**config.mk**
```make
export PLATFORM = ihp-sg13g2
export DESIGN_NAME = rom_fetch_arbiter_flat
export DESIGN_NICKNAME = d
export VERILOG_FILES = /design/src/rtl/rom_fetch_arbiter_pkg.sv /design/src/rtl/rom_fetch_arbiter_if.sv /design/src/rtl/rom_fetch_arbiter_rr_arb2.sv /design/src/rtl/rom_fetch_arbiter.sv /design/src/flat_wrapper.sv
export SDC_FILE = /design/constraint.sdc
export NUM_CORES = 1
export LEC_CHECK = 0
export BUFFER_PORTS_ARGS = -buffer_cell sg13g2_buf_2
export CAP_MARGIN = 0
export CELL_PAD_IN_SITES_DETAIL_PLACEMENT = 0
export CELL_PAD_IN_SITES_GLOBAL_PLACEMENT = 1
export CORE_MARGIN = 17
export CORE_UTILIZATION = 40
export DETAILED_ROUTE_END_ITERATION = 7
export GPL_TIMING_DRIVEN = 1
export HOLD_SLACK_MARGIN = 0.06
export PLACE_DENSITY_LB_ADDON = 0.15
export SLEW_MARGIN = 20
export SYNTH_ARGS = -nofsm -noshare
export SYNTH_HDL_FRONTEND = slang
export SYNTH_SLANG_ARGS = --single-unit
```
**constraint.sdc**
```tcl
create_clock -name clk -period 3.16 [get_ports clk]
set_input_delay 0.158 -clock clk [delete_from_list [all_inputs] [get_ports clk]]
set_output_delay 0.158 -clock clk [all_outputs]
set_load 0.1 [all_outputs]
```
**src/rtl/rom_fetch_arbiter_pkg.sv**
```systemverilog
// Shared constants and stage-A payload type for rom_fetch_arbiter.
package rom_arb_pkg;

    localparam int unsigned ADDR_W_DEF     = 32;
    localparam int unsigned DATA_W_DEF     = 32;
    localparam int unsigned DEPTH_LOG2_DEF = 8;
    localparam int unsigned ERR_CNT_W      = 8;

    localparam logic PORT_IFETCH = 1'b0;
    localparam logic PORT_LOAD   = 1'b1;

    typedef struct packed {
        logic                  valid;
        logic                  owner;
        logic [ADDR_W_DEF-1:0] addr;
    } stage_a_t;

endpackage

```
**src/rtl/rom_fetch_arbiter_if.sv**
```systemverilog
// Requester/ROM bus bundle for rom_fetch_arbiter.
// Error outputs exist only when ROM_FETCH_ARBITER_ADDR_CHECK_EN is defined.
interface rom_fetch_arbiter_if
    import rom_arb_pkg::*;
#(
    parameter int unsigned ADDR_W = ADDR_W_DEF,
    parameter int unsigned DATA_W = DATA_W_DEF
);
    logic              req0_i;
    logic [ADDR_W-1:0] addr0_i;
    logic              gnt0_o;
    logic              rvalid0_o;
    logic [DATA_W-1:0] rdata0_o;

    logic              req1_i;
    logic [ADDR_W-1:0] addr1_i;
    logic              gnt1_o;
    logic              rvalid1_o;
    logic [DATA_W-1:0] rdata1_o;

    logic [ADDR_W-1:0] rom_addr_o;
    logic [DATA_W-1:0] rom_data_i;

`ifdef ROM_FETCH_ARBITER_ADDR_CHECK_EN
    logic                 err0_o;
    logic                 err1_o;
    logic [ERR_CNT_W-1:0] err_cnt_o;

    modport master (
        output req0_i, addr0_i, req1_i, addr1_i, rom_data_i,
        input  gnt0_o, rvalid0_o, rdata0_o, gnt1_o, rvalid1_o, rdata1_o,
        input  rom_addr_o, err0_o, err1_o, err_cnt_o
    );
    modport slave (
        input  req0_i, addr0_i, req1_i, addr1_i, rom_data_i,
        output gnt0_o, rvalid0_o, rdata0_o, gnt1_o, rvalid1_o, rdata1_o,
        output rom_addr_o, err0_o, err1_o, err_cnt_o
    );
`else
    modport master (
        output req0_i, addr0_i, req1_i, addr1_i, rom_data_i,
        input  gnt0_o, rvalid0_o, rdata0_o, gnt1_o, rvalid1_o, rdata1_o,
        input  rom_addr_o
    );
    modport slave (
        input  req0_i, addr0_i, req1_i, addr1_i, rom_data_i,
        output gnt0_o, rvalid0_o, rdata0_o, gnt1_o, rvalid1_o, rdata1_o,
        output rom_addr_o
    );
`endif

endinterface

```
**src/rtl/rom_fetch_arbiter_rr_arb2.sv**
```systemverilog
// Two-way round-robin arbiter; the pointer flips only when both ports contend.
module rr_arb2 (
    input  logic       clk,
    input  logic       rst,
    input  logic [1:0] req,
    output logic [1:0] gnt
);
    logic ptr_q;
    logic ptr_d;

    always_comb begin
        gnt   = 2'b00;
        ptr_d = ptr_q;
        unique case (req)
            2'b01: gnt = 2'b01;
            2'b10: gnt = 2'b10;
            2'b11: begin
                gnt   = ptr_q ? 2'b10 : 2'b01;
                ptr_d = ~ptr_q;
            end
            default: gnt = 2'b00;
        endcase
    end

    always_ff @(posedge clk or posedge rst) begin
        if (rst) ptr_q <= 1'b0;
        else     ptr_q <= ptr_d;
    end

endmodule

```
**src/rtl/rom_fetch_arbiter.sv**
```systemverilog
// Two-port round-robin front end for a shared combinational ROM, 2-cycle read latency.
// ROM_FETCH_ARBITER_ADDR_CHECK_EN adds misalignment/range error flags and a saturating counter.
module rom_fetch_arbiter
    import rom_arb_pkg::*;
#(
    parameter int unsigned ADDR_W     = ADDR_W_DEF,
    parameter int unsigned DATA_W     = DATA_W_DEF,
    parameter int unsigned DEPTH_LOG2 = DEPTH_LOG2_DEF
) (
    input logic               clk,
    input logic               rst,
    rom_fetch_arbiter_if.slave bus
);
    localparam int unsigned HI_LSB = DEPTH_LOG2 + 2;
    localparam bit          CFG_OK = (HI_LSB <= ADDR_W);

    logic [1:0] req;
    logic [1:0] gnt;

    // Requests are masked during reset so no grant is visible while rst is high.
    assign req = {bus.req1_i, bus.req0_i} & {2{~rst}};

    rr_arb2 u_rr_arb2 (
        .clk (clk),
        .rst (rst),
        .req (req),
        .gnt (gnt)
    );

    assign bus.gnt0_o = gnt[0];
    assign bus.gnt1_o = gnt[1];

    stage_a_t sa_q;
    stage_a_t sa_d;

    always_comb begin
        sa_d       = sa_q;
        sa_d.valid = 1'b0;
        if (gnt[0]) begin
            sa_d.valid = 1'b1;
            sa_d.owner = PORT_IFETCH;
            sa_d.addr  = ADDR_W_DEF'(bus.addr0_i);
        end else if (gnt[1]) begin
            sa_d.valid = 1'b1;
            sa_d.owner = PORT_LOAD;
            sa_d.addr  = ADDR_W_DEF'(bus.addr1_i);
        end
    end

    always_ff @(posedge clk or posedge rst) begin
        if (rst) sa_q <= '0;
        else     sa_q <= sa_d;
    end

    assign bus.rom_addr_o = ADDR_W'(sa_q.addr);

    logic              take0;
    logic              take1;
    logic [DATA_W-1:0] word;

    assign take0 = sa_q.valid && (sa_q.owner == PORT_IFETCH);
    assign take1 = sa_q.valid && (sa_q.owner == PORT_LOAD);

`ifdef ROM_FETCH_ARBITER_ADDR_CHECK_EN
    logic                 addr_bad;
    logic                 err0_q;
    logic                 err1_q;
    logic [ERR_CNT_W-1:0] err_cnt_q;

    assign addr_bad = (sa_q.addr[1:0] != 2'b00) || ((sa_q.addr >> HI_LSB) != '0);
    assign word     = addr_bad ? '0 : bus.rom_data_i;

    always_ff @(posedge clk or posedge rst) begin
        if (rst) begin
            err0_q    <= 1'b0;
            err1_q    <= 1'b0;
            err_cnt_q <= '0;
        end else begin
            err0_q <= take0 && addr_bad;
            err1_q <= take1 && addr_bad;
            if (sa_q.valid && addr_bad && (err_cnt_q != {ERR_CNT_W{1'b1}}))
                err_cnt_q <= err_cnt_q + ERR_CNT_W'(1);
        end
    end

    assign bus.err0_o    = err0_q;
    assign bus.err1_o    = err1_q;
    assign bus.err_cnt_o = err_cnt_q;
`else
    assign word = bus.rom_data_i;
`endif

    logic              rvalid0_q;
    logic              rvalid1_q;
    logic [DATA_W-1:0] rdata0_q;
    logic [DATA_W-1:0] rdata1_q;

    // Stage B: steer the ROM word to the owner; the other port's data holds.
    always_ff @(posedge clk or posedge rst) begin
        if (rst) begin
            rvalid0_q <= 1'b0;
            rvalid1_q <= 1'b0;
            rdata0_q  <= '0;
            rdata1_q  <= '0;
        end else begin
            rvalid0_q <= take0;
            rvalid1_q <= take1;
            if (take0) rdata0_q <= word;
            if (take1) rdata1_q <= word;
        end
    end

    assign bus.rvalid0_o = rvalid0_q;
    assign bus.rvalid1_o = rvalid1_q;
    assign bus.rdata0_o  = rdata0_q;
    assign bus.rdata1_o  = rdata1_q;

    a_one_hot_gnt: assert property (@(posedge clk) disable iff (rst) !(gnt[0] && gnt[1]) && CFG_OK);

endmodule

```
**src/flat_wrapper.sv**
```systemverilog
// flat-port wrapper written by rule: the top's interface ports become plain ports
module rom_fetch_arbiter_flat import rom_arb_pkg::*;
#(
    parameter int unsigned ADDR_W     = ADDR_W_DEF,
    parameter int unsigned DATA_W     = DATA_W_DEF,
    parameter int unsigned DEPTH_LOG2 = DEPTH_LOG2_DEF
)
  (clk, rst, bus_req0_i, bus_addr0_i, bus_req1_i, bus_addr1_i, bus_rom_data_i, bus_gnt0_o, bus_rvalid0_o, bus_rdata0_o, bus_gnt1_o, bus_rvalid1_o, bus_rdata1_o, bus_rom_addr_o);
  rom_fetch_arbiter_if #(.ADDR_W(ADDR_W), .DATA_W(DATA_W)) bus_i ();
  input logic clk;
  input logic rst;
  input wire logic [$bits(bus_i.req0_i)-1:0] bus_req0_i;
  input wire logic [$bits(bus_i.addr0_i)-1:0] bus_addr0_i;
  input wire logic [$bits(bus_i.req1_i)-1:0] bus_req1_i;
  input wire logic [$bits(bus_i.addr1_i)-1:0] bus_addr1_i;
  input wire logic [$bits(bus_i.rom_data_i)-1:0] bus_rom_data_i;
  output wire logic [$bits(bus_i.gnt0_o)-1:0] bus_gnt0_o;
  output wire logic [$bits(bus_i.rvalid0_o)-1:0] bus_rvalid0_o;
  output wire logic [$bits(bus_i.rdata0_o)-1:0] bus_rdata0_o;
  output wire logic [$bits(bus_i.gnt1_o)-1:0] bus_gnt1_o;
  output wire logic [$bits(bus_i.rvalid1_o)-1:0] bus_rvalid1_o;
  output wire logic [$bits(bus_i.rdata1_o)-1:0] bus_rdata1_o;
  output wire logic [$bits(bus_i.rom_addr_o)-1:0] bus_rom_addr_o;
  assign bus_i.req0_i = bus_req0_i;
  assign bus_i.addr0_i = bus_addr0_i;
  assign bus_i.req1_i = bus_req1_i;
  assign bus_i.addr1_i = bus_addr1_i;
  assign bus_i.rom_data_i = bus_rom_data_i;
  assign bus_gnt0_o = bus_i.gnt0_o;
  assign bus_rvalid0_o = bus_i.rvalid0_o;
  assign bus_rdata0_o = bus_i.rdata0_o;
  assign bus_gnt1_o = bus_i.gnt1_o;
  assign bus_rvalid1_o = bus_i.rvalid1_o;
  assign bus_rdata1_o = bus_i.rdata1_o;
  assign bus_rom_addr_o = bus_i.rom_addr_o;
  rom_fetch_arbiter #(.ADDR_W(ADDR_W), .DATA_W(DATA_W), .DEPTH_LOG2(DEPTH_LOG2)) u_core (.clk(clk), .rst(rst), .bus(bus_i));
endmodule
```
**ihp-sg13g2_excerpts/config.mk**
```make
# Excerpt of ihp-sg13g2/config.mk
# The design's config.mk overrides what is set with ?=.
export DONT_USE_CELLS += \
sg13g2_lgcp_1 \
sg13g2_sighold \
sg13g2_slgcp_1 \
sg13g2_dfrbp_2
export IO_PLACER_V ?= Metal2
export IO_PLACER_H ?= Metal3
export CORE_MARGIN ?= 17.5
export PLACE_DENSITY ?= 0.65
export MIN_ROUTING_LAYER    ?= Metal2
export MAX_ROUTING_LAYER    ?= Metal5
```
**ihp-sg13g2_excerpts/tech.lef**
```lef
# Excerpt of ihp-sg13g2/lef/sg13g2_tech.lef
LAYER Metal2
  TYPE ROUTING ;
  DIRECTION VERTICAL ;
  PITCH 0.48 ;
  WIDTH 0.20 ;
END Metal2
LAYER Metal3
  TYPE ROUTING ;
  DIRECTION HORIZONTAL ;
  PITCH 0.42 ;
  WIDTH 0.20 ;
END Metal3
LAYER Metal4
  TYPE ROUTING ;
  DIRECTION VERTICAL ;
  PITCH 0.48 ;
  WIDTH 0.20 ;
END Metal4
LAYER Metal5
  TYPE ROUTING ;
  DIRECTION HORIZONTAL ;
  PITCH 0.42 ;
  WIDTH 0.20 ;
END Metal5
# Excerpt of ihp-sg13g2/lef/sg13g2_stdcell.lef
SITE CoreSite
  CLASS CORE ;
  SIZE 0.48 BY 3.78 ;
END CoreSite
```
**ihp-sg13g2_excerpts/setRC.tcl**
```tcl
# Excerpt of ihp-sg13g2/setRC.tcl
# kohm/um and pF/um, for estimates until the routed wires are extracted.
set_layer_rc -layer Metal2 -resistance 2.53519E-03 -capacitance 1.69121E-04
set_layer_rc -layer Metal3 -resistance 1.54329E-03 -capacitance 1.82832E-04
set_layer_rc -layer Metal4 -resistance 6.31424E-04 -capacitance 1.66454E-04
set_layer_rc -layer Metal5 -resistance 6.84051E-04 -capacitance 8.57431E-05
set_wire_rc -signal -resistance 2.07259E-03 -capacitance 1.73072E-04
set_wire_rc -clock -resistance 2.48603E-03 -capacitance 1.44812E-04
```
**ihp-sg13g2_excerpts/cells.lib**
```liberty
/* Parts of the Liberty data used for synthesis and timing (excerpt, values as in the source). It
   holds, for a selection of cell families, the type with the most instances after synthesis of the
   first run. Some cells of the worst setup path after layout of the first run are included. Delay
   tables are given for some arcs of that path, cut to the rows and columns near its slews and
   loads. Further tables are examples, with their first few index points only. Everything else is
   left out. */
/* ihp-sg13g2/lib/sg13g2_stdcell_typ_1p20V_25C.lib */
library (sg13g2_stdcell_typ_1p20V_25C) {
  delay_model : table_lookup;
  capacitive_load_unit (1,pf);
  leakage_power_unit : "1pW";
  time_unit : "1ns";
  voltage_unit : "1V";
  nom_temperature : 25;
  nom_voltage : 1.2;
  operating_conditions (sg13g2_stdcell_typ_1p20V_25C) {
    process : 1;
    temperature : 25;
    voltage : 1.2;
  }
  power_lut_template (POWER_7x7ds1) {
    variable_1 : input_transition_time;
    variable_2 : total_output_net_capacitance;
  }
  lu_table_template (TIMING_DELAY_7x7ds1) {
    variable_1 : input_net_transition;
    variable_2 : total_output_net_capacitance;
  }
  power_lut_template (passive_POWER_7x1ds1) {
    variable_1 : input_transition_time;
  }
  cell (sg13g2_buf_1) {
    area : 7.2576;
    cell_leakage_power : 110.317;
    pin (X) {
      direction : "output";
      function : "A";
      timing () {
        related_pin : "A";
        timing_sense : positive_unate;
        timing_type : combinational;
        cell_rise (TIMING_DELAY_7x7ds1) {
          index_1 ("0.0966, 0.174");
          index_2 ("0.0234, 0.039, 0.0648, 0.108");
          values ( \
            "0.149228, 0.192875, 0.26469, 0.385024", \
            "0.170779, 0.214343, 0.286279, 0.406452" \
          );
        }
      }
    }
    pin (A) {
      direction : "input";
      capacitance : 0.00226339;
    }
  }
  cell (sg13g2_dfrbpq_1) {
    area : 48.9888;
    cell_leakage_power : 510.516;
    pin (Q) {
      direction : "output";
      function : "IQ";
      timing () {
        related_pin : "CLK";
        timing_sense : non_unate;
        timing_type : rising_edge;
        cell_rise (TIMING_DELAY_7x7ds1) {
          index_1 ("0.0186, 0.0966, 0.174");
          index_2 ("0.001, 0.0234");
          values ( \
            "0.156312, 0.221556", \
            "0.193883, 0.259702", \
            "0.219552, 0.28525" \
          );
        }
      }
    }
    pin (CLK) {
      direction : "input";
      capacitance : 0.00276968;
      internal_power () {
        rise_power (passive_POWER_7x1ds1) {
          index_1 ("0.0186, 0.0966");
          values ( \
            "0.0110468, 0.0106605" \
          );
        }
      }
    }
    pin (D) {
      direction : "input";
      capacitance : 0.00141962;
    }
    pin (RESET_B) {
      direction : "input";
      capacitance : 0.00508666;
    }
    ff (IQ,IQN) {
      clear : "RESET_B'";
      clocked_on : "CLK";
      next_state : "D";
    }
  }
  cell (sg13g2_dlygate4sd3_1) {
    area : 16.3296;
    pin (X) {
      direction : "output";
      function : "A";
      timing () {
        related_pin : "A";
        timing_sense : positive_unate;
        timing_type : combinational;
        cell_rise (TIMING_DELAY_7x7ds1) {
          index_1 ("0.0186, 0.0966, 0.174");
          index_2 ("0.001, 0.0234");
          values ( \
            "0.345051, 0.422955", \
            "0.385669, 0.463611", \
            "0.415674, 0.493533" \
          );
        }
      }
    }
    pin (A) {
      direction : "input";
      capacitance : 0.00150175;
    }
  }
  cell (sg13g2_mux2_1) {
    area : 18.144;
    cell_leakage_power : 246.339;
    pin (X) {
      direction : "output";
      function : "(!S*A0)+(S*A1)";
      internal_power () {
        related_pin : "S";
        rise_power (POWER_7x7ds1) {
          index_1 ("0.0186, 0.0966, 0.174");
          index_2 ("0.001, 0.0234");
          values ( \
            "0.00907677, 0.00945737", \
            "0.00898543, 0.00934673", \
            "0.00895423, 0.00924473" \
          );
        }
      }
    }
    pin (A0) {
      direction : "input";
      capacitance : 0.00278055;
    }
    pin (A1) {
      direction : "input";
      capacitance : 0.00288461;
    }
    pin (S) {
      direction : "input";
      capacitance : 0.00505031;
    }
  }
  cell (sg13g2_nand2b_1) {
    area : 9.072;
    pin (Y) {
      direction : "output";
      function : "!(!A_N*B)";
      timing () {
        related_pin : "A_N";
        timing_sense : positive_unate;
        timing_type : combinational;
        cell_rise (TIMING_DELAY_7x7ds1) {
          index_1 ("0.0186, 0.0966, 0.174");
          index_2 ("0.0234, 0.039");
          values ( \
            "0.117563, 0.161084", \
            "0.151485, 0.195193", \
            "0.173123, 0.216762" \
          );
        }
      }
    }
    pin (A_N) {
      direction : "input";
      capacitance : 0.00224218;
    }
    pin (B) {
      direction : "input";
      capacitance : 0.00302537;
    }
  }
  cell (sg13g2_nand3_1) {
    area : 9.072;
    cell_leakage_power : 87.1848;
    pin (Y) {
      direction : "output";
      function : "!(A*B*C)";
      timing () {
        related_pin : "C";
        timing_sense : negative_unate;
        timing_type : combinational;
        cell_rise (TIMING_DELAY_7x7ds1) {
          index_1 ("0.0186, 0.0966");
          index_2 ("0.001, 0.0234");
          values ( \
            "0.0313866, 0.0958941", \
            "0.0617536, 0.139592" \
          );
        }
        cell_fall (TIMING_DELAY_7x7ds1) {
          index_1 ("0.0966, 0.174");
          index_2 ("0.001, 0.0234, 0.039");
          values ( \
            "0.0828929, 0.223763, 0.317191", \
            "0.099889, 0.250183, 0.344842" \
          );
        }
      }
    }
    pin (A) {
      direction : "input";
      capacitance : 0.00287977;
    }
    pin (B) {
      direction : "input";
      capacitance : 0.00300949;
    }
    pin (C) {
      direction : "input";
      capacitance : 0.00297917;
    }
  }
}
```
# Cells and area after synthesis of the first run, for the excerpt's cell types
# synth_cell_usage
cell,count,area_um2
dfrbpq_1,101,4947.9
nand3_1,96,870.9
mux2_1,64,1161.2
buf_1,35,254.0
nand2b_1,2,18.1
other types (14),73,1148.5
total,371,8400.7

# Cell delays on the worst setup path of the routed design of the first run
# With extracted wires. A load is pins plus wire; the timer also models wire resistance, so a delay can differ from the table's value at that load.
# layout_launch
kind,register to register
launch_clock_arrival_ns,0.2841
# layout_arcs
cell,arc,edge_in_out,wire_delay_in_ns,input_slew_ns,load_cap_pF,cell_delay_ns,out_arrival_ns
dfrbpq_1,CLK -> Q,rise -> rise,0.0000,0.0287,0.0180,0.2106,0.4947
nand2b_1,A_N -> Y,rise -> rise,0.0003,0.0810,0.0281,0.1575,0.6526
buf_1,A -> X,rise -> rise,0.0002,0.1251,0.0298,0.1746,0.8274
buf_1,A -> X,rise -> rise,0.0006,0.1274,0.0305,0.1774,1.0054
buf_1,A -> X,rise -> rise,0.0005,0.1305,0.0402,0.2051,1.2110
nand3_1,C -> Y,rise -> fall,0.0008,0.1691,0.0073,0.1406,1.3525
nand3_1,C -> Y,fall -> rise,0.0001,0.0963,0.0065,0.0807,1.4332
dlygate4sd3_1,A -> X,rise -> rise,0.0001,0.0586,0.0020,0.3693,1.8025
# layout_path_end
arrival_time_ns,1.8026
required_ns,3.3369
setup_slack_ns,1.5344

==> out/metrics.yaml, run 1 <==
drt_first_iter_violations: 130
vias: 3659
yosysMostFrequentCell: "dfrbpq_1"
rsz0062_at_grt: "false"
insertedDiodeCount: 0
synth_cell_types: 19
cts_tree: "built"
powerDensity_nw_per_um2: 476
yosysSeqAreaShare_pct: 58.9
r2r_cells: 7
switching_power_mw: 2.03
hold_viol: 0
end_kind: "flip-flop"
grt_pass1_wl_um: 28400
finalSetupViolCount: 0
post-route-period-util_pct: 51.4
drv_fanout: 1
synth_top_cells_by_count: "dfrbpq_1, nand3_1, mux2_1, buf_1, o21ai_1"
syn_area_per_cell_sq_um: 22.6
hold_depth: 3
seq_power_share_pct: 42.5
power.share.clock_pct: 20.8
critPathLaunchType: "flip-flop"
worst-slew-pin-transition_ns: 0.248
drt_wl_total_um: 19200
critPathMaxFanout: 8
design.core.area_sq_um: 20200
fp.dieH_um: 179
htree_levels: 4
cts-root-buf: "buf_8"
stdcell_count: 658
ant_nets: 0
fmax_ghz: 0.615
synthTopCellsByArea: "dfrbpq_1, mux2_1, nand3_1"
nets: 749
clk_pin_slew_worst_paths_ns: 0.03
routedWlPerCell_um: 29.2
ir_worst_vdd_v: 0.00292
gr-max-usage-layer: "Metal2"
taps: 0
yosysTopAreaCell: "dfrbpq_1"
grt_usage_pct: 7.92
areaGrowthSynthToFinish_pct: 37.5
critical_path_required_ns: 3.34
finalSetupTns_ns: 0
clock_skew_ns: 0.0180
violations: "max-fanout violations"
drc: 0
grt_antenna_before_repair: 0
p_int_mw: 3.47
clockBufferDepth: 2
worstSetupPathType: "flip-flop to flip-flop"
postLayoutCoreUtil_pct: 57.2
first_pass_iters: 4
p_sw_share_pct: 37.0
place_hpwl_um: 15300
synth_nets: 471
crit_slowest_cell: "dlygate4sd3_1"
rows: 37
syn-cell-area_sq_um: 8400
die-area_sq_um: 32000
clk_latency_ns: 0.30
start_util_pct: 41.6
fill_cells: 1029
gp_congestion: 0.569
fin_crit_ns: 1.63
worstHoldPathType: "primary input to flip-flop"
comb_power_share_pct: 36.8
syn_inst: 371
overflow: 0
grt_pass1_vias: 4086
p_leak_nw: 649
clock-sinks: 101
grt.metal3_usage_pct: 13.2
synth_top_area_share_pct: 58.9
max_slew_margin_pct: 90.1
postCtsSetupBuffers: 0
fp.dieW_um: 179
synthFlopType: "dfrbpq_1"
drv_slew: 0
io_pins: 200
yosys_warnings: 1
yosys_register_bits: 101
use_metal4_pct: 0
globalRoutemetal2Util_pct: 19.2
cpMostUsedCell: "buf_1"
crit_chain: "nand2b_1, buf_1, buf_1, buf_1, nand3_1, nand3_1, dlygate4sd3_1"
arrival_ns: 1.80
portBuffers: 199
status: "finished with violations"
drive_above_1_share_pct: 33.7
slowest_delay_ns: 0.37
grt_max_degree: 17
drv_cap: 0
placedCellCount: 561
numCtsBuffers: 17
avgViaCountPerCell: 5.56
kinds of logic (layout without fill, tap and decap cells):
family	count (synthesis)	after routing	synth area share [%]
and+or+nand+nor	108	108	11.8
DFF	101	101	58.9
muxes	64	64	13.8
buffers and inverters	64	351	11.7
AOI/OAI and AO/OA	33	33	3.56
xor gates and xnor gates	1	1	0.173
routing by layer:
metal	routed length (um)	vias to the layer above
Metal5	0	-
Metal1	-	1924
Metal3	8760	48
Metal4	301	0
Metal2	10200	1687
final timing paths:
check | startpoint | slack [ns] | end
worst min-delay path | bus_addr1_i[19] | 0.07 | u_core.bus.rom_addr_o[19]
max in group asynchronous | rst | 2.16 | u_core.bus.rdata1_o[20]
worst min register to register | u_core.u_rr_arb2.ptr_q | 0.31 | u_core.u_rr_arb2.ptr_q
min in group asynchronous | rst | 0.28 | u_core.bus.rom_addr_o[9]
worst max register to register | u_core.u_rr_arb2.ptr_q | 1.53 | u_core.bus.rom_addr_o[14]
worst max-delay path | u_core.u_rr_arb2.ptr_q | 1.53 | u_core.bus.rom_addr_o[14]
repair_timing:
action                                 in CTS  in global routing
endpoints found under the hold margin      75                  6
setup endpoints to repair                   0                  0
hold buffers                               66                  3
gates resized for setup                     0                  0
sequential cells by signal, summed over array words and instances, names as in the netlist:
signal and count:
u_core.bus.rdata0_o 32, u_core.bus.rdata1_o 32, u_core.bus.rom_addr_o 32, u_core.sa_q 2, u_core.bus.rvalid0_o 1, u_core.bus.rvalid1_o 1, u_core.u_rr_arb2.ptr_q 1
area by class of cell:
cell class | count | area, sq um | area share (%)
clock inverter | 11 | 59.9 | 0.518
timing repair buffer | 320 | 3310 | 28.6
clock buffer | 17 | 749 | 6.49
sequential | 101 | 4950 | 42.8
multi-input combinational | 206 | 2470 | 21.4
inverter | 3 | 16.3 | 0.141
critical path, delay by kind of cell (launching register included):
kind                   cells  cell delay, ns
AND/OR/NAND/NOR            3            0.38
flip-flops                 1            0.21
buffers and inverters      4            0.93
per-stage QoR:
| stage | power, mW | hold WS (ns) | cell area, sq um | worst slack (ns) |
|---|---|---|---|---|
| after floorplan | 3.95 | 0.273 | 8400 | 0.857 |
| after global placement | 4.30 | 0.295 | 9620 | 1.86 |
| after detailed placement | 4.30 | 0.309 | 9620 | 1.80 |
| after CTS | 5.54 | 0.0604 | 11500 | 1.57 |
| after global routing | 5.68 | 0.0760 | 11600 | 1.44 |
| final | 5.50 | 0.0739 | 11600 | 1.53 |
cell usage in the layout, fill, tap and decap left out, drive strengths merged:
cell type and instances:
dlygate4sd3 69, nand3 96, nor2b 2, dfrbpq 101, mux2 64, nand2b 3, inv 14, nand2 3
buf 268, o21ai 33, nor2 2, xnor2 1, and2 2
power groups by stage:
stage                     Clock (mW)  Combinational (mW)  Sequential (mW)
final                           1.14                2.02             2.33
after detailed placement           0                1.95             2.35
after CTS                       1.16                2.03             2.34
after global routing            1.21                2.09             2.37
after floorplan                    0               0.717             3.24
after global placement             0                1.94             2.35
Power figures use the tool's default switching activity.
==> run 2, diff against run 1 <==
--- a/config.mk
+++ b/config.mk
@@ -10,7 +10,7 @@
 export CELL_PAD_IN_SITES_DETAIL_PLACEMENT = 0
 export CELL_PAD_IN_SITES_GLOBAL_PLACEMENT = 1
 export CORE_MARGIN = 17
-export CORE_UTILIZATION = 40
+export CORE_UTILIZATION = 36
 export DETAILED_ROUTE_END_ITERATION = 7
 export GPL_TIMING_DRIVEN = 1
 export HOLD_SLACK_MARGIN = 0.06
==> constraint.sdc (replaced) <==
create_clock -name clk -period 1.44 [get_ports clk]
set_input_delay 0.072 -clock clk [delete_from_list [all_inputs] [get_ports clk]]
set_output_delay 0.072 -clock clk [all_outputs]
set_load 0.1 [all_outputs]
==> run 2 against run 1 <==
  * The run still ends with max-fanout violations unresolved
  * Final area rose by 5.2%
  * Clock-buffer cell count did not move
  * Critical path depth shrank 1
  * Die area rose by 9.0%
  * Non-clock buffer count grew 35
  * Sequential power is 120% higher
  * Wire length increased by 4.2%
  * Worst setup slack got worse by 1.4 ns
  * Global-route usage down 0.17 points
  * Largest cell class unchanged
==> out/metrics.yaml, run 2 (synthesized netlist as in run 1, its figures left out) <==
ant_nets: 0  # unchanged
fp.dieH_um: 187  # +4.4%
clock_skew_ns: 0.0175  # -0.000507 ns
numCtsBuffers: 17  # unchanged
fin_crit_ns: 1.33  # -0.294 ns
ir_worst_vdd_v: 0.0138  # +370%
htree_levels: 4  # unchanged
finalSetupViolCount: 0  # unchanged
layout_common_cells: "buf_2, dfrbpq_1, dlygate4sd3_1, nand3_1, mux2_1"
arrival_ns: 1.52  # -0.28 ns
r2r_cells: 6  # -1
drt_first_iter_violations: 141  # +8.5%
routedWlPerCell_um: 28.9  # -1.1%
taps: 0  # unchanged
worstSetupPathType: "flip-flop to flip-flop"
grt_pass1_vias: 4394  # +7.5%
rows: 39  # +5.4%
avgViaCountPerCell: 5.42  # -2.5%
end_kind: "flip-flop"
worst-slew-pin-transition_ns: 0.245  # -0.00264 ns
clock-sinks: 101  # unchanged
crit_slowest_cell: "dlygate4sd3_1"
vias: 3758  # +2.7%
grt_max_degree: 17  # unchanged
fmax_ghz: 0.751  # +22%
grt_usage_pct: 7.76  # -0.17 points
start_util_pct: 37.5  # -4.1 points
mostFrequentLayoutCell: "buf_2"
p_leak_nw: 761  # +17%
crit_chain: "nand2b_1, buf_4, buf_1, nand3_1, nand3_1, dlygate4sd3_1"
status: "finished with violations"
place_hpwl_um: 15800  # +3.4%
r2r_slack_ns: 0.11  # -1.43 ns
first_pass_iters: 4  # unchanged
overflow: 0  # unchanged
cts_tree: "built"
fin_area_sq_um: 12200  # +5.2%
areaGrowthSynthToFinish_pct: 44.7
drv_cap: 0  # unchanged
r2r_end: "u_core.bus.rom_addr_o[26]"
post_dp_cell_area_sq_um: 9760  # +1.5%
postCtsSetupBuffers: 0  # unchanged
clk_pin_slew_worst_paths_ns: 0.03  # about the same
drv_slew: 0  # unchanged
clockBufferDepth: 2  # unchanged
critical_path_required_ns: 1.63  # -1.71 ns
cts-root-buf: "buf_8"
grt_antenna_before_repair: 0  # unchanged
rsz0062_at_grt: "false"
grt_pass1_wl_um: 30600  # +7.5%
gp_congestion: 0.552  # -2.9%
design.core.area_sq_um: 22400  # +11%
cp-startpoint: "u_core.u_rr_arb2.ptr_q"
drc: 0  # unchanged
critPathLaunchType: "flip-flop"
violations: "max-fanout violations"
whs_ns: 0.125  # +0.0507 ns
portBuffers: 199  # unchanged
drv_fanout: 1  # unchanged
die-area_sq_um: 34900  # +9.0%
drt_wl_total_um: 20000  # +4.2%
critPathMaxFanout: 8  # unchanged
nets: 784  # +4.7%
powerDensity_nw_per_um2: 1010  # +110%
insertedDiodeCount: 0  # unchanged
fp.dieW_um: 187  # +4.4%
finalSetupTns_ns: 0  # unchanged
slowest_delay_ns: 0.37  # about the same
drive_above_1_share_pct: 33.2  # -0.55 points
hold_viol: 0  # unchanged
timing.rr.start: "u_core.u_rr_arb2.ptr_q"
crit_end: "u_core.bus.rom_addr_o[26]"
io_pins: 200  # unchanged
cpMostUsedCell: "nand3_1"
worstHoldPathType: "primary input to flip-flop"
clk_latency_ns: 0.30  # about the same
post-route-period-util_pct: 92.4  # +41 points
max_slew_margin_pct: 90.2  # +0.11 points
==> run 2: cell types whose count changed in the layout (fill, tap and decap cells not counted), sizes merged <==
cell and delta:
dlygate4sd3 +28, buf +7
==> run 2: final cells by class <==
cell class / count / area [sq um]
fill: 1186 / 10300
timing repair buffer: 355 / 3910
sequential: 101 / 4950
clock inverter: 11 / 59.9
multi-input combinational: 206 / 2470
clock buffer: 17 / 749
inverter: 3 / 18.1
==> run 2: worst min-delay path by stage <==
stage	start	endpoint	slack (ns)	depth (start not counted)
2_1_floorplan	bus_req1_i	u_core.u_rr_arb2.ptr_q	0.19	2
3_3_place_gp	bus_addr0_i[7]	u_core.bus.rom_addr_o[7]	0.26	3
3_5_place_dp	bus_addr0_i[26]	u_core.bus.rom_addr_o[26]	0.26	3
4_1_cts	bus_req0_i	u_core.u_rr_arb2.ptr_q	0.11	4
5_1_grt	bus_req0_i	u_core.u_rr_arb2.ptr_q	0.14	4
6_report	bus_req0_i	u_core.u_rr_arb2.ptr_q	0.12	4
==> run 2: where the power goes <==
part,internal (mW),switching (mW)
registers,4.83,0.304
clock network,1.69,0.839
logic,1.25,3.37
==> run 2: critical path, delay by kind of cell, from the launching register on <==
family	cells	cell delay (ns)
buf+inv	3	0.69
simple gates	3	0.32
flops	1	0.21
==> run 2: per-layer routing <==
| metal | GRT usage [%] | vias up | share of wire (%) | routed length, um |
|---|---|---|---|---|
| Metal5 | 0 | - | 0 | 0 |
| Metal4 | 0 | 0 | 0.84 | 169 |
| Metal3 | 13.4 | 23 | 48 | 9640 |
| Metal2 | 18.1 | 1740 | 51 | 10200 |
| Metal1 | - | 1995 | - | - |
==> run 2: timing repair <==
action / CTS / global route
hold buffers: 97 / 0
gates resized for setup: 0 / 0
endpoints found under the hold margin: 97 / 0
==> run 2: stage by stage <==
step / total power, mW / instances / utilization [%] / worst slack, ns
after floorplan: 8.66 / 371 / - / 0.0713
after global placement: 9.47 / 568 / 43.5 / 0.495
after global routing: 12.7 / 693 / 54.2 / 0.0629
after detailed placement: 9.48 / 568 / 43.5 / 0.446
final: 12.3 / 693 / 54.2 / 0.109
after CTS: 12.3 / 693 / 54.2 / 0.127
==> run 3, diff against run 2 <==
--- a/config.mk
+++ b/config.mk
@@ -9,6 +9,7 @@
 export CAP_MARGIN = 0
 export CELL_PAD_IN_SITES_DETAIL_PLACEMENT = 0
 export CELL_PAD_IN_SITES_GLOBAL_PLACEMENT = 1
+export CORE_ASPECT_RATIO = 1.25
 export CORE_MARGIN = 17
 export CORE_UTILIZATION = 36
 export DETAILED_ROUTE_END_ITERATION = 7
==> run 3 against run 2 <==
  * The flow still finishes with violations (max-fanout violations)
  * Fmax decreased by 1.3%
  * Die area grew 0.18%
  * Combinational power about the same
  * Clock power about the same
  * Non-clock buffer count is the same
  * Utilization fell by 0.92 points
  * Sequential power about the same
  * Via count grew 1.1%
  * Clock-buffer cell count stayed put
==> out/metrics.yaml, run 3 (synthesized netlist as in run 1, its figures left out) <==
post_dp_cell_area_sq_um: 9670  # -0.87%
clk_pin_slew_worst_paths_ns: 0.03  # about the same
postLayoutCoreUtil_pct: 53.3  # -0.92 points
status: "finished with violations"
htree_levels: 4  # unchanged
seqCellArea_sq_um: 4950  # unchanged
fp.dieW_um: 171  # -8.6%
critical_path_required_ns: 1.62  # about the same
post-place-ws_ns: 0.466  # +0.0198 ns
powerDensity_nw_per_um2: 1010  # +0.48%
worstSetupPathType: "primary input to flip-flop"
finalSetupTns_ns: 0  # unchanged
drv_fanout: 1  # unchanged
rsz0062_at_grt: "false"
overflow: 0  # unchanged
drv_cap: 0  # unchanged
taps: 0  # unchanged
drt_wl_total_um: 19900  # -0.47%
place_hpwl_um: 15300  # -3.0%
start_util_pct: 37.1  # -0.40 points
cts-root-buf: "buf_8"
vias: 3800  # +1.1%
post-route-period-util_pct: 93.7  # +1.2 points
ant_nets: 0  # unchanged
avgViaCountPerCell: 5.48  # +1.1%
fin_area_sq_um: 12100  # -0.64%
portBuffers: 199  # unchanged
drive_above_1_share_pct: 32.9  # -0.29 points
worst-slew-pin-transition_ns: 0.234  # -0.0112 ns
fmax_ghz: 0.741  # -1.3%
first_pass_iters: 4  # unchanged
fill_cells: 1223  # +3.1%
stdcell_count: 693  # unchanged
routedWlPerCell_um: 28.8  # -0.47%
power.total_mw: 12.3  # -0.17%
grt_pass1_vias: 4248  # -3.3%
io_pins: 200  # unchanged
ir_worst_vdd_v: 0.00565  # -59%
worstHoldPathType: "primary input to asynchronous set/reset pin"
die-area_sq_um: 34900  # +0.18%
areaGrowthSynthToFinish_pct: 43.7
clk_latency_ns: 0.30  # about the same
drc: 0  # unchanged
clock-sinks: 101  # unchanged
finalSetupViolCount: 0  # unchanged
fin_crit_ns: 1.35  # +0.0176 ns
max_slew_margin_pct: 90.7  # +0.45 points
drt_first_iter_violations: 166  # +18%
critPathMaxFanout: 8  # unchanged
insertedDiodeCount: 0  # unchanged
drv_slew: 0  # unchanged
p_leak_nw: 775  # +1.9%
placedCellCount: 568  # unchanged
design.core.area_sq_um: 22700  # +1.1%
hold_viol: 0  # unchanged
clockBufferDepth: 2  # unchanged
nets: 784  # unchanged
critPathLaunchType: "primary input"
rows: 44  # +13%
layout_common_cells: "buf_2, dfrbpq_1, dlygate4sd3_1, nand3_1, mux2_1"
multi_input_area_sq_um: 2470  # +0.22%
setup_ws_ns: 0.0912  # -0.0176 ns
grt_antenna_before_repair: 0  # unchanged
mostFrequentLayoutCell: "buf_2"
grt_pass1_wl_um: 30200  # -1.1%
grt_usage_pct: 7.73  # -0.031 points
end_kind: "flip-flop"
cts_tree: "built"
grt_max_degree: 17  # unchanged
clock_skew_ns: 0.00622  # -0.0113 ns
fp.dieH_um: 205  # +9.7%
whs_ns: 0.110  # -0.0144 ns
arrival_ns: 1.52  # about the same
gp_congestion: 0.555  # +0.53%
numCtsBuffers: 17  # unchanged
violations: "max-fanout violations"
==> run 3: cell count changes in the layout (fill, tap and decap cells not counted) <==
cell,before,now
buf_1,52,55
buf_16,18,16
buf_4,1,0
nand2b_1,2,1
nand2b_2,1,2
==> run 3: timing repair <==
item                                   4_1_cts  5_1_grt
hold buffers                                97        0
endpoints found under the hold margin       97        0
gates resized for setup                      0        2
setup buffers                                0        0
setup endpoints to repair                    0        2
==> run 3: final cells by class <==
cell class              instances  area share [%]
clock buffers                  17            6.21
clock inverters                11           0.496
inverters                       3           0.150
multi-input cells             206            20.5
flip-flops and latches        101            41.0
repair buffers                355            31.7
==> run 3: final timing paths <==
| kind | startpoint | endpoint | slack, ns | cells after the start |
|---|---|---|---|---|
| setup / recovery | bus_req1_i | u_core.bus.rom_addr_o[18] | 0.09 | 7 |
| hold / removal | rst | u_core.bus.rom_addr_o[0] | 0.11 | 2 |
| setup reg to reg | u_core.u_rr_arb2.ptr_q | u_core.bus.rom_addr_o[18] | 0.14 | 6 |
| hold reg to reg | u_core.u_rr_arb2.ptr_q | u_core.u_rr_arb2.ptr_q | 0.30 | 1 |
| max in group asynchronous | rst | u_core.bus.rdata0_o[21] | 0.79 | 4 |
| min in group clk | bus_req0_i | u_core.sa_q[33] | 0.18 | 4 |
==> run 3: layer usage <==
layer	GRT usage [%]	wire, um
Metal5	0	0
Metal4	0.191	348
Metal3	12.2	8730
Metal2	19.3	10800
==> run 3: where the power goes <==
part           total [mW]  switching (mW)  internal [mW]
logic                4.60            3.37           1.23
registers            5.12           0.295           4.83
clock network        2.53           0.846           1.68
total                12.3            4.51           7.74
==> run 3: worst max-delay path, cell delays in order <==
cell	delay [ns]
dlygate4sd3_1	0.35
buf_2	0.10
nor2b_2	0.23
buf_1	0.22
nand3_1	0.11
nand3_1	0.06
dlygate4sd3_1	0.37
